## config.mk

```make
export PLATFORM = ihp-sg13g2
export DESIGN_NAME = snax_hwpe_periph_regfile
export DESIGN_NICKNAME = d
export VERILOG_FILES = /design/src/rtl/snax_hwpe_periph_pkg.sv /design/src/rtl/snax_hwpe_periph_regfile.sv
export SDC_FILE = /design/constraint.sdc
export NUM_CORES = 1
export LEC_CHECK = 0
export CELL_PAD_IN_SITES_DETAIL_PLACEMENT = 0
export CELL_PAD_IN_SITES_GLOBAL_PLACEMENT = 1
export CORE_MARGIN = 20
export CORE_UTILIZATION = 48
export CTS_BUF_LIST = sg13g2_buf_8
export DETAILED_ROUTE_END_ITERATION = 16
export DONT_BUFFER_PORTS = 1
export HOLD_SLACK_MARGIN = 0.02
export PLACE_DENSITY_LB_ADDON = 0.1
export SYNTH_ARGS = -nofsm -noshare
export SYNTH_HDL_FRONTEND = slang
export SYNTH_SLANG_ARGS = --single-unit
```

## constraint.sdc

```tcl
create_clock -name clk_i -period 1.68 [get_ports clk_i]
set_clock_uncertainty 0.15 [all_clocks]
set_input_delay 0.336 -clock clk_i [delete_from_list [all_inputs] [get_ports clk_i]]
set_output_delay 0.336 -clock clk_i [all_outputs]
set_load 0.005 [all_outputs]
```

## src/rtl/snax_hwpe_periph_pkg.sv

```systemverilog
// Shared definitions for the HWPE peripheral bus responder: fixed addresses,
// the job state encoding and the request/response bundles used by the initiator.
package snax_hwpe_periph_pkg;

  localparam logic [31:0] TriggerAddr    = 32'h0000_0000;
  localparam logic [31:0] StatusAddr     = 32'h0000_0004;
  localparam logic [31:0] SoftClearAddr  = 32'h0000_0008;
  localparam logic [31:0] DefaultRegBase = 32'h0000_0040;
  localparam int          DefaultIdWidth = 5;

  typedef enum logic {
    IDLE    = 1'b0,
    RUNNING = 1'b1
  } job_state_e;

  typedef struct packed {
    logic [DefaultIdWidth-1:0] id;
    logic [31:0]               add;
    logic                      wen;
    logic [3:0]                be;
    logic [31:0]               data;
  } periph_req_t;

  typedef struct packed {
    logic [DefaultIdWidth-1:0] r_id;
    logic                      r_valid;
    logic [31:0]               r_data;
  } periph_rsp_t;

endpackage

```

## src/rtl/snax_hwpe_periph_regfile.sv

```systemverilog
// Periph bus responder: generic config register bank plus a trigger/status/clear
// job interface that starts the HWPE engine and counts completed jobs.
module snax_hwpe_periph_regfile
  import snax_hwpe_periph_pkg::*;
#(
  parameter int          NumRegs = 16,
  parameter int          IdWidth = 5,
  parameter logic [31:0] RegBase = DefaultRegBase
) (
  input  logic                    clk_i,
  input  logic                    rst_i,
  input  logic                    periph_req_i,
  output logic                    periph_gnt_o,
  input  logic [31:0]             periph_add_i,
  input  logic                    periph_wen_i,
  input  logic [3:0]              periph_be_i,
  input  logic [31:0]             periph_data_i,
  input  logic [IdWidth-1:0]      periph_id_i,
  output logic [31:0]             periph_r_data_o,
  output logic                    periph_r_valid_o,
  output logic [IdWidth-1:0]      periph_r_id_o,
  output logic [NumRegs*32-1:0]   cfg_regs_o,
  output logic                    start_o,
  input  logic                    done_i,
  output logic                    busy_o
);

  localparam int IdxWidth = (NumRegs > 1) ? $clog2(NumRegs) : 1;

  function automatic logic [31:0] apply_be(input logic [31:0] old_val,
                                           input logic [31:0] new_val,
                                           input logic [3:0]  be);
    logic [31:0] res;
    res = old_val;
    for (int b = 0; b < 4; b++) begin
      if (be[b]) res[8*b +: 8] = new_val[8*b +: 8];
    end
    return res;
  endfunction

  logic                r_valid_q;
  logic [31:0]         r_data_q;
  logic [IdWidth-1:0]  r_id_q;
  logic [31:0]         cfg_q [NumRegs];
  job_state_e          state_q, state_d;
  logic [7:0]          job_count_q, job_count_d;
  logic                start_q, start_d;

  logic                accept, wr_en, rd_en;
  logic                is_trigger, is_status, is_clear, cfg_hit;
  logic [31:0]         cfg_offset;
  logic [IdxWidth-1:0] cfg_idx;
  logic                trigger_wr, clear_wr, cfg_wr;
  logic [31:0]         rd_data;

  // Holding off the grant while a response is out keeps the initiator's
  // still-asserted req from being accepted a second time.
  assign periph_gnt_o = periph_req_i & ~r_valid_q;
  assign accept       = periph_req_i & periph_gnt_o;
  assign wr_en        = accept & ~periph_wen_i;
  assign rd_en        = accept & periph_wen_i;

  assign is_trigger = (periph_add_i == TriggerAddr);
  assign is_status  = (periph_add_i == StatusAddr);
  assign is_clear   = (periph_add_i == SoftClearAddr);
  assign cfg_offset = periph_add_i - RegBase;
  assign cfg_hit    = (periph_add_i >= RegBase) &&
                      (cfg_offset < 32'(NumRegs * 4)) &&
                      (periph_add_i[1:0] == 2'b00);
  assign cfg_idx    = cfg_offset[IdxWidth+1:2];

  assign trigger_wr = wr_en & is_trigger;
  assign clear_wr   = wr_en & is_clear;
  assign cfg_wr     = wr_en & cfg_hit;

  always_comb begin
    rd_data = '0;
    if (is_status) begin
      rd_data = {16'h0000, job_count_q, 7'h00, (state_q == RUNNING)};
    end else if (cfg_hit) begin
      rd_data = cfg_q[cfg_idx];
    end
  end

  always_ff @(posedge clk_i) begin
    if (rst_i) begin
      r_valid_q <= 1'b0;
      r_data_q  <= '0;
      r_id_q    <= '0;
    end else begin
      r_valid_q <= rd_en;
      if (rd_en) begin
        r_data_q <= rd_data;
        r_id_q   <= periph_id_i;
      end
    end
  end

  always_ff @(posedge clk_i) begin
    if (rst_i || clear_wr) begin
      for (int k = 0; k < NumRegs; k++) cfg_q[k] <= '0;
    end else if (cfg_wr) begin
      cfg_q[cfg_idx] <= apply_be(cfg_q[cfg_idx], periph_data_i, periph_be_i);
    end
  end

  always_ff @(posedge clk_i) begin
    if (rst_i) begin
      state_q     <= IDLE;
      job_count_q <= '0;
      start_q     <= 1'b0;
    end else begin
      state_q     <= state_d;
      job_count_q <= job_count_d;
      start_q     <= start_d;
    end
  end

  // Soft clear outranks a coincident done, so the count cannot survive a clear.
  always_comb begin
    state_d     = state_q;
    job_count_d = job_count_q;
    start_d     = 1'b0;
    if (clear_wr) begin
      state_d     = IDLE;
      job_count_d = '0;
    end else begin
      case (state_q)
        IDLE: begin
          if (trigger_wr) begin
            state_d = RUNNING;
            start_d = 1'b1;
          end
        end
        RUNNING: begin
          if (done_i) begin
            state_d     = IDLE;
            job_count_d = job_count_q + 8'd1;
          end
        end
        default: state_d = IDLE;
      endcase
    end
  end

  always_comb begin
    busy_o  = (state_q == RUNNING);
    start_o = start_q;
  end

  for (genvar k = 0; k < NumRegs; k++) begin : g_cfg_out
    assign cfg_regs_o[32*k +: 32] = cfg_q[k];
  end

  assign periph_r_valid_o = r_valid_q;
  assign periph_r_data_o  = r_data_q;
  assign periph_r_id_o    = r_id_q;

endmodule

```

==> Word level (Yosys, flattened, before mapping) <==
Memories as Yosys holds them, arrays and structs flattened.
Index checks and enable logic that the tools add are counted.
{ "classes": {"bitwise": 10, "magnitude_cmp": 2, "eq_ne": 2, "muxes": 25, "addsub": 2, "n_reduce_logical": 9} }
{ "ops": {"columns": ["op", "count"], "rows": [
  ["$mux 32", 3],
  ["$mux 8", 12],
  ["$eq 32x3->1 const B", 1],
  ["$eq 32x4->1 const B", 1],
  ["$ge 32x7->1 const B", 1],
  ["$logic_not 32->1", 1],
  ["$lt 32x7->1 const B", 1],
  ["$reduce_or 32->1", 1],
  ["$sub 32x7->32 const B", 1],
  ["$add 8x1->8 const B", 1],
  ["$mux 1", 8],
  ["$and 1x1->1", 7],
  ["$mux 4", 1],
  ["$not 1->1", 3],
  ["$reduce_or 3->1", 1],
  ["$logic_and 1x1->1", 2],
  ["$logic_not 2->1", 1],
  ["$pmux 1 s2", 1],
  ["$reduce_and 2->1", 1],
  ["$reduce_or 2->1", 1],
  ["$logic_or 1x1->1", 1]
]} }
{ "totals": {"inputBits": 78, "out_inout_bits": 553, "wordCells": 57, "ff_bits": 48, "n_memories": 1, "ramBits": 512} }
{ "mem_list": {"columns": ["name", "depth", "width", "read_ports", "rd_ports_with_merged_regs", "wr", "line", "source"], "rows": [
  ["cfg_q", 16, 32, 17, 0, 16, "snax_hwpe_periph_regfile.sv:44", "logic [31:0] cfg_q [NumRegs];"]
]} }

==> Longest topological paths before layout <==
Gate-level depths: netlist of run 1.
{ "depth": {"word_depth": 10, "mapped_depth": 10, "mapped_depth_nobuf": 5} }

==> Least setup slack after synthesis of run 1 <==
Ideal clock, no wire load.
{ "synth_timing": {"path_type": "in2reg", "start": "input periph_add_i[10]", "end": "memory cfg_q[3][10]", "t_arrival_ps": 1473, "stages": 10, "path_buffers": 5, "setup_slack_ps": -62, "required_time_ps": 1412, "path_cell_list": "nor4_2 > nand4_1 > buf_4 > nor4_2 > buf_8 > buf_16 > nand3_1 > buf_8 > buf_16 > mux2_1"} }
{ "synth_lines": {"columns": ["item", "line", "source"], "rows": [
  ["start, declared", "snax_hwpe_periph_regfile.sv:14", "input logic [31:0] periph_add_i,"],
  ["end, declared", "snax_hwpe_periph_regfile.sv:44", null]
]} }

==> results of run 1 <==
## kinds of logic (layout without fill, tap and decap cells)
kind of cell,count (synthesis),in the layout,synth area share
xor+xnor,8,8,0.00199
simple gates,722,722,0.111
compound gates,112,112,0.0188
flops,560,560,0.471
mux,704,704,0.263
other cells,1,560,0.000125
buf+inv,843,1109,0.135
## layout by cell type, fill, tap and decap left out, drive strengths merged, types with 40 or more instances in the layout
master  netlist  final
buf         325    581
mux2        576    576
tiehi         1    560
dfrbpq      560    560
inv         514    518
nor3        514    514
mux4        128    128
nand2       104    104
a22oi        41     41
o21ai        40     40
## flip-flops by register name, indices dropped and copies added, names as in the netlist
signal and count:
cfg_q 512, periph_r_data_o 32, job_count_q 8, periph_r_id_o 5, busy_o 1, periph_r_valid_o 1, start_o 1
## metrics by stage
step	hold slack, ps	std cells
6_report	-58.8	3775
3_3_place_gp	151	3634
5_1_grt	8.37	3775
2_1_floorplan	120	3509
3_5_place_dp	163	3637
4_1_cts	20.1	3747
## final timing paths
| check | cells past startpoint | slack [ps] | end | startpoint |
|---|---|---|---|---|
| min reg2reg | 2 | 170 | periph_r_data_o[25] | periph_r_data_o[25] |
| min | 1 | -60 | periph_r_id_o[1] | rst_i |
| max | 10 | 100 | cfg_q[9][31] | periph_add_i[22] |
| max reg2reg | 11 | 120 | cfg_q[8][30] | periph_r_valid_o |
## timing repair
item,in CTS,in global routing
pin swaps,1,9
gates cloned,0,3
hold endpoints to repair,40,0
hold buffers,10,0
resized for setup,5,58
endpoints found under the setup margin,60,554
setup buffers,0,19
## final cells by class
| cell class | instances | area, µm² |
|---|---|---|
| fill | 6301 | 52600 |
| sequential | 560 | 27400 |
| multi-input combinational | 1546 | 23000 |
| timing repair buffer | 494 | 7430 |
| tie | 560 | 4060 |
| inverter | 514 | 2810 |
| clock buffer | 97 | 2290 |
| clock inverter | 4 | 29.0 |
## layer usage
layer	vias up	wire length, µm
Metal1	11600	-
Metal2	10600	74100
Metal3	506	80100
Metal4	8	3830
Metal5	-	152
## where the power goes
group	switching [µW]	internal (µW)
logic	487	530
clock network	3600	4260
registers	3.07	18000
==> impl_metrics.json, run 1 <==
{
  "finalPower_uw": 26900,
  "fin_nets": 3842,
  "routedWlPerCell_um": 41.9,
  "clock-root-buffer": "buf_8",
  "grt_first_pass_wirelength_mm": 214,
  "row_count": 91,
  "critPathCaptureType": "register",
  "cts-htree-levels": 4,
  "netlist_area_mm2": 0.0583,
  "dp_slack_ps": -706,
  "required_ps": 1810,
  "drt_iter0_markers": 1478,
  "cts.clk_slew.worst_paths_ps": 40,
  "hold_path.class": "primary input to register",
  "drc": 0,
  "path_buf_inv": 5,
  "n_antenna_cell": 0,
  "grt_start_max_net_pins": 522,
  "hpwl_mm": 122,
  "ys_types": 34,
  "design_area_mm2": 0.0671,
  "synth_flop_cell": "dfrbpq_1",
  "setup_ws_ps": 102,
  "die-height_um": 388,
  "detail-route-antenna-nets": 0,
  "post-route-min-period_ps": 1580,
  "yosysMostFrequentCell": "mux2_1",
  "violations": "hold timing, fanout limit",
  "track_usage": 0.131,
  "hold_viol": 6,
  "placed_area_mm2": 0.0638,
  "yosys-top-cells-area": "dfrbpq_1 (47%), mux2_1 (18%), mux4_1 (8.4%)",
  "drive_gt1_frac": 0.113,
  "synth_top_area_share": 0.471,
  "top_usage_layer": "Metal2",
  "ys_warn_count": 1,
  "netlist_instances": 2950,
  "path_cells": "nor4_2 -> nand3_1 -> nor4_2 -> buf_8 -> buf_8 -> nand3_1 -> buf_8 -> buf_2 -> buf_1 -> mux2_1",
  "grt_overflow": 0,
  "cp_slowest_stage_delay_ps": 210,
  "final_util": 0.561,
  "core_mm2": 0.120,
  "fmax_mhz": 634,
  "use_metal2": 0.285,
  "io_buffers": 0,
  "ys_ff_latch": 560,
  "cpMostUsedCell": "buf_8",
  "critical_path.startpoint_type": "primary input",
  "cap_violations": 0,
  "total_leakage_power_uw": 3.68,
  "n_tap_cell": 0,
  "relSlewSlack": 0.804,
  "cts_buffers": 88,
  "grt_pass1_vias": 22700,
  "cts.sink_count": 560,
  "drt-total-wl_mm": 158,
  "avgViaCountPerCell": 6.03,
  "ios": 631,
  "area_delta_synth_final_pct": 15.1,
  "fanout_violations": 5,
  "timing.final.crit_share": 0.939,
  "synth_top_cell_by_area": "dfrbpq_1",
  "cts_buffer_depth": 3,
  "clock_latency_ps": 400,
  "drt_pass1_iterations": 4,
  "cp_top_family": "simple AND/OR/NAND/NOR gates",
  "worstPathArrival_ps": 1710,
  "cts_tree": "done",
  "worst_slew_pin_slew_ps": 492,
  "grtUsagemetal3": 0.239,
  "initial_core_util": 0.487,
  "power_density_mw_per_mm2": 401,
  "place.gp.congestion": 0.567,
  "ys_top_cells_by_count": "mux2_1 (575), dfrbpq_1 (560), inv_1 (514)",
  "status": "complete, but fails checks",
  "setup_tns_ps": 0,
  "drv_slew": 0,
  "grt_antenna_before_repair": 1,
  "slowest_stage": "nor4_2",
  "whs_ps": -58.8,
  "die-area_mm2": 0.151,
  "crit_type": "primary input to register",
  "ys_seq_area_frac": 0.471,
  "crit_fanout": 8,
  "use_metal4": 0.00114,
  "die_w_um": 388,
  "finalSetupViolations": 0,
  "avgSynthCellArea_um2": 19.8,
  "peakVddDrop_uv": 7290,
  "num_vias": 22700
}
Power figures use the tool's default switching activity.
==> inputs of run 2 (changes only) <==
--- a/config.mk
+++ b/config.mk
@@ -5,10 +5,11 @@
 export SDC_FILE = /design/constraint.sdc
 export NUM_CORES = 1
 export LEC_CHECK = 0
+export ABC_AREA = 1
 export CELL_PAD_IN_SITES_DETAIL_PLACEMENT = 0
 export CELL_PAD_IN_SITES_GLOBAL_PLACEMENT = 1
 export CORE_MARGIN = 20
-export CORE_UTILIZATION = 48
+export CORE_UTILIZATION = 46
 export CTS_BUF_LIST = sg13g2_buf_8
 export DETAILED_ROUTE_END_ITERATION = 16
 export DONT_BUFFER_PORTS = 1
==> run 2 against run 1 <==
- the run ends with fanout limit unresolved
- first-iteration DRC count grew 70%
- synthesized cell count grew 13%
- count of clock-buffer cells in the layout is the same
- wire length grew 17%
- die area is essentially flat
- sequential share of layout area shrank 1.2 points
- fmax shrank 5.4%
- largest cell class unchanged
- largest power group unchanged
==> impl_metrics.json, run 2 <==
{
  "status": "complete, but fails checks",
  "violations": "fanout limit",
  "ys_types": 26,
  "largest_register_ffs": 512,
  "place.gp.congestion": 0.587,
  "drt_iter0_markers": 2512,
  "peakVddDrop_uv": 10200,
  "clockPowerShare": 0.288,
  "cts_tree": "done",
  "min-delay-start": "periph_be_i[0]",
  "drt-total-wl_mm": 185,
  "crit_fanout": 8,
  "internal_power_uw": 22800,
  "worst_slew_pin_slew_ps": 313,
  "cp_slowest_stage_delay_ps": 190,
  "drv_slew": 0,
  "rr_startpoint": "periph_r_valid_o",
  "grt_overflow": 0,
  "drt_pass1_iterations": 5,
  "detail-route-antenna-nets": 0,
  "mostFrequentLayoutCells": "nand3_1 (1043), tiehi (560), dfrbpq_1 (559), nand2_1 (391), buf_1 (390)",
  "drc": 0,
  "ys_top_cells_by_count": "nand3_1 (1043), dfrbpq_1 (560), nand2_1 (412)",
  "clock-root-buffer": "buf_8",
  "die-area_mm2": 0.151,
  "final_common_cell": "nand3_1",
  "fin_nets": 4583,
  "cts-htree-levels": 4,
  "track_usage": 0.154,
  "row_count": 91,
  "whs_ps": 63.6,
  "hold_viol": 0,
  "crit_type": "register to register",
  "area_delta_synth_final_pct": 23.8,
  "regMostFlops": "cfg_q",
  "grt_start_max_net_pins": 34,
  "grt_antenna_before_repair": 0,
  "crit_start": "periph_r_valid_o",
  "cpMostUsedCell": "buf_8",
  "cts.clk_slew.worst_paths_ps": 40,
  "cp_top_family": "simple AND/OR/NAND/NOR gates",
  "netlist_instances": 3323,
  "relSlewSlack": 0.875,
  "die-height_um": 388,
  "fanout_violations": 1,
  "post-route-min-period_ps": 1670,
  "ys_seq_area_frac": 0.491,
  "grt_first_pass_wirelength_mm": 254,
  "n_tap_cell": 0,
  "netlist_area_mm2": 0.0558,
  "slowest_stage": "dfrbpq_2",
  "path_cells": "nor2b_2 -> nand2_2 -> nor3_2 -> buf_8 -> nor2b_2 -> buf_8 -> buf_1 -> nand3_1 -> buf_4 -> buf_8 -> nand3_1 -> nand2_2",
  "rsz0062_at_grt": "yes",
  "finalPower_uw": 27400,
  "share_comb_of_total_power": 0.055,
  "cap_violations": 0,
  "n_antenna_cell": 0,
  "drive_gt1_frac": 0.223,
  "hold_path.class": "primary input to register",
  "cts.sink_count": 560,
  "grt_pass1_vias": 28300,
  "avgViaCountPerCell": 6.47,
  "yosysMostFrequentCell": "nand3_1",
  "required_ps": 1800,
  "p_switching_uw": 4590,
  "total_leakage_power_uw": 3.63,
  "timing.final.crit_share": 0.993,
  "yosys-top-cells-area": "dfrbpq_1 (49%), nand3_1 (17%), nand2_2 (6.0%)",
  "power_density_mw_per_mm2": 397,
  "p_sw_frac": 0.167,
  "synth_top_cell_by_area": "dfrbpq_1",
  "synth_top_area_share": 0.491,
  "synth_flop_cell": "dfrbpq_1",
  "io_buffers": 0,
  "routedWlPerCell_um": 41.0,
  "cts_buffers": 88,
  "initial_core_util": 0.466,
  "power_frac_seq": 0.657,
  "ys_ff_latch": 560,
  "cts_buffer_depth": 3,
  "fmax_mhz": 599,
  "core_mm2": 0.120,
  "clock_latency_ps": 400,
  "dp_slack_ps": -690,
  "path_buf_inv": 5,
  "ys_warn_count": 1,
  "finalSetupViolations": 0,
  "setup_ws_ps": 11.1,
  "avgSynthCellArea_um2": 16.8,
  "num_vias": 29200,
  "worstPathArrival_ps": 1790,
  "die_w_um": 388,
  "critical_path.startpoint_type": "register",
  "hpwl_mm": 152,
  "ios": 631,
  "critPathCaptureType": "register"
}
## run 2: cell count changes after synthesis, moves of 215 or more
cell	delta
mux2_1	-575
nand3_1	+1024
nand2_2	+307
nor3_1	-495
inv_1	-485
nand2_1	+308
a22oi_1	+215
## run 2: tightest hold or removal path, cell delays in order
cell and delay, ps:
nand2_1 30, nand2_2 90, nand3_1 70, nand2_2 40
## run 2: path summary, 6_finish.rpt
check,end,slack (ps),cells past startpoint
worst min register to register,periph_r_id_o[2],160,2
worst max register to register,cfg_q[5][25],10,12
worst max-delay path,cfg_q[5][25],10,12
worst min-delay path,cfg_q[2][4],60,4
## run 2: kinds of logic after synthesis
| group | Yosys count | synth area share |
|---|---|---|
| simple gates | 1892 | 0.303 |
| flops | 560 | 0.491 |
| compound gates | 439 | 0.0795 |
| buf+inv | 431 | 0.126 |
| other cells | 1 | 0.000130 |
## run 2: area by class of cell
class | instances | area, µm²
fill | 6515 | 50600
sequential | 560 | 27400
multi-input combinational | 2331 | 21500
timing repair buffer | 928 | 13600
tie | 560 | 4060
clock buffer | 97 | 2290
inverter | 36 | 216
clock inverter | 3 | 29.0
## run 2: power groups by stage
stage / clock (µW) / combinational (µW) / sequential [µW]
4_1_cts: 7890 / 1440 / 18000
3_3_place_gp: 0 / 1390 / 18200
5_1_grt: 8410 / 1620 / 18000
3_5_place_dp: 0 / 1410 / 18200
2_1_floorplan: 0 / 823 / 18200
6_report: 7900 / 1510 / 18000
## run 2: per-layer routing
| metal | up-vias | share of wire | GRT usage | wire (µm) |
|---|---|---|---|---|
| Metal1 | 13900 | - | - | - |
| Metal3 | 1348 | 0.44 | 0.246 | 81900 |
| Metal2 | 14000 | 0.50 | 0.372 | 92200 |
| Metal5 | - | 0.0014 | 0 | 251 |
| Metal4 | 28 | 0.059 | 0.0105 | 10900 |
## run 2: stage by stage
stage	TNS [ps]	std cells	cell area (µm²)	utilization
3_5_place_dp	-227070	4370	65000	0.543
6_report	0	4515	69100	0.578
2_1_floorplan	0	3882	59900	-
4_1_cts	0	4489	67700	0.566
5_1_grt	-11300	4515	69100	0.578
3_3_place_gp	-210930	4366	65000	0.543
## run 2: repair_timing
item | CTS | global route
hold endpoints to repair | 44 | 2
setup buffers | 10 | 21
endpoints found under the setup margin | 357 | 409
pin swaps | 3 | 31
hold buffers | 10 | 3
resized for setup | 28 | 137
==> inputs of run 3 (changes only) <==
--- a/config.mk
+++ b/config.mk
@@ -15,6 +15,7 @@
 export DONT_BUFFER_PORTS = 1
 export HOLD_SLACK_MARGIN = 0.02
 export PLACE_DENSITY_LB_ADDON = 0.1
+export REMOVE_ABC_BUFFERS = 1
 export SYNTH_ARGS = -nofsm -noshare
 export SYNTH_HDL_FRONTEND = slang
 export SYNTH_SLANG_ARGS = --single-unit
==> run 3 against run 2 <==
- flip-flop and latch count did not move
- die area did not move
- highest routed layer unchanged
- final cell count fell by 1.8%
- combinational power barely moved
- the flow finishes with violations (fanout limit, setup timing)
- first-iteration DRC count rose by 3.2%
- largest cell class unchanged
- setup slack got worse by 86 ps
- critical path depth rose by 2
==> impl_metrics.json, run 3 (synthesis results as in run 2) <==
{
  "setup_ws_ps": -74.7,
  "regMostFlops": "cfg_q",
  "violations": "fanout limit, setup timing",
  "finalPower_uw": 27400,
  "worstHoldEndpoint": "periph_r_id_o[0]",
  "hold_path.class": "primary input to register",
  "timing.final.crit_share": 1.04,
  "core_mm2": 0.120,
  "min-delay-start": "rst_i",
  "cp_top_family": "simple AND/OR/NAND/NOR gates",
  "cts.clk_slew.worst_paths_ps": 30,
  "critical_path.startpoint_type": "primary input",
  "die-area_mm2": 0.151,
  "clock_latency_ps": 400,
  "holdPathStages": 4,
  "grt_first_pass_wirelength_mm": 259,
  "largest_register_ffs": 512,
  "row_count": 91,
  "rsz0062_at_grt": "yes",
  "rrSetupSlack_ps": -60,
  "r2r-end": "cfg_q[2][1]",
  "dp_cells": 4297,
  "whs_ps": 81.9,
  "placed_area_mm2": 0.0645,
  "place.gp.congestion": 0.577,
  "design_area_mm2": 0.0693,
  "status": "complete, but fails checks",
  "wl_metal3_mm": 88.3,
  "track_usage": 0.157,
  "path_buf_inv": 5,
  "crit_type": "primary input to register",
  "drc": 0,
  "n_tap_cell": 0,
  "drt-total-wl_mm": 189,
  "mostFrequentLayoutCells": "nand3_1 (1043), tiehi (560), dfrbpq_1 (559), nand2_1 (411), nand2_2 (308)",
  "critPathCaptureType": "register",
  "top_usage_layer": "Metal2",
  "finalSetupViolations": 256,
  "worst_slew_pin_slew_ps": 388,
  "fanout_violations": 1,
  "setup_tns_ps": -5370,
  "cap_violations": 0,
  "wl_metal4_mm": 10.0,
  "crit_fanout": 8,
  "area_delta_synth_final_pct": 24.1,
  "io_buffers": 0,
  "total_leakage_power_uw": 3.65,
  "cp_slowest_stage_delay_ps": 210,
  "slowest_stage": "nor3_2",
  "path_cells": "nor2_2 -> nand2_1 -> nor2_2 -> nand3_1 -> nor3_2 -> buf_8 -> nor2b_2 -> buf_2 -> nand3_1 -> buf_2 -> buf_8 -> buf_16 -> nand3_1 -> nand2_2",
  "cpMostUsedCell": "nand3_1",
  "use_metal2": 0.369,
  "power_density_mw_per_mm2": 396,
  "worstPathArrival_ps": 1880,
  "required_ps": 1800,
  "drv_slew": 0,
  "cts_buffers": 87,
  "cts_buffer_depth": 3,
  "grt_pass1_vias": 28000,
  "final_common_cell": "nand3_1",
  "detail-route-antenna-nets": 0,
  "cts-htree-levels": 4,
  "grtUsagemetal3": 0.264,
  "die-height_um": 388,
  "clock-root-buffer": "buf_8",
  "die_w_um": 388,
  "grt_antenna_before_repair": 1,
  "peakVddDrop_uv": 18400,
  "rr_worst_depth": 12,
  "routedWlPerCell_um": 42.6,
  "initial_core_util": 0.466,
  "num_vias": 29200,
  "avgViaCountPerCell": 6.59,
  "fmax_mhz": 570,
  "fin_nets": 4503,
  "hold_viol": 0,
  "wl_metal2_mm": 90.4,
  "drive_gt1_frac": 0.221,
  "cts.sink_count": 560,
  "use_metal4": 0.00460,
  "cts_tree": "done",
  "grt_start_max_net_pins": 34,
  "drt_iter0_markers": 2592,
  "post-route-min-period_ps": 1750,
  "ios": 631,
  "grt_overflow": 0,
  "relSlewSlack": 0.845,
  "layout.cells.non_filler": 4435,
  "rr_startpoint": "periph_r_valid_o",
  "drt_pass1_iterations": 7,
  "hpwl_mm": 152
}
[run 3: worst max path at each step]
| stage | start | to | slack, ps | cells past startpoint |
|---|---|---|---|---|
| 5_1_grt | periph_r_valid_o | cfg_q[10][23] | -130 | 11 |
| 6_report | periph_add_i[10] | cfg_q[2][1] | -70 | 14 |
| 4_1_cts | periph_r_valid_o | cfg_q[10][26] | -40 | 11 |
| 2_1_floorplan | periph_add_i[3] | cfg_q[10][10] | -5850 | 7 |
| 3_3_place_gp | periph_add_i[6] | cfg_q[13][12] | -600 | 13 |
| 3_5_place_dp | periph_add_i[10] | cfg_q[13][13] | -560 | 12 |
[run 3: cell type report]
type,instances,area [µm²]
Antenna cell,2,10.9
Clock buffer,97,2290
Fill cell,6427,50400
Inverter,36,216
Multi-Input combinational cell,2331,21400
Sequential cell,560,27400
Tie cell,560,4060
Timing Repair Buffer,849,13900
[run 3: metrics by stage]
stage	worst slack, ps	utilization
after floorplan	-5850	-
after global placement	-599	0.538
after detailed placement	-564	0.538
after CTS	-35.2	0.562
after global routing	-129	0.579
final	-74.7	0.579
[run 3: tightest hold or removal path: stages]
cell	delay, ps
inv_1	40
buf_1	120
o21ai_1	60
a21oi_1	30
[run 3: power by group]
group	switching [µW]	total (µW)	internal, µW
combinational	964	1490	527
clock	3630	7880	4250
sequential	4.91	18000	18000
total	4600	27400	22800
[run 3: routing by layer]
metal	share of wire	up-vias
Metal1	-	13700
Metal2	0.48	14100
Metal3	0.47	1399
Metal4	0.053	35
Metal5	0.0017	-
[run 3: repair_timing]
action | CTS | global route
setup buffers | 15 | 14
endpoints found under the setup margin | 500 | 432
hold endpoints to repair | 42 | 0
hold buffers | 8 | 0
pin swaps | 10 | 21
gates resized for setup | 28 | 130
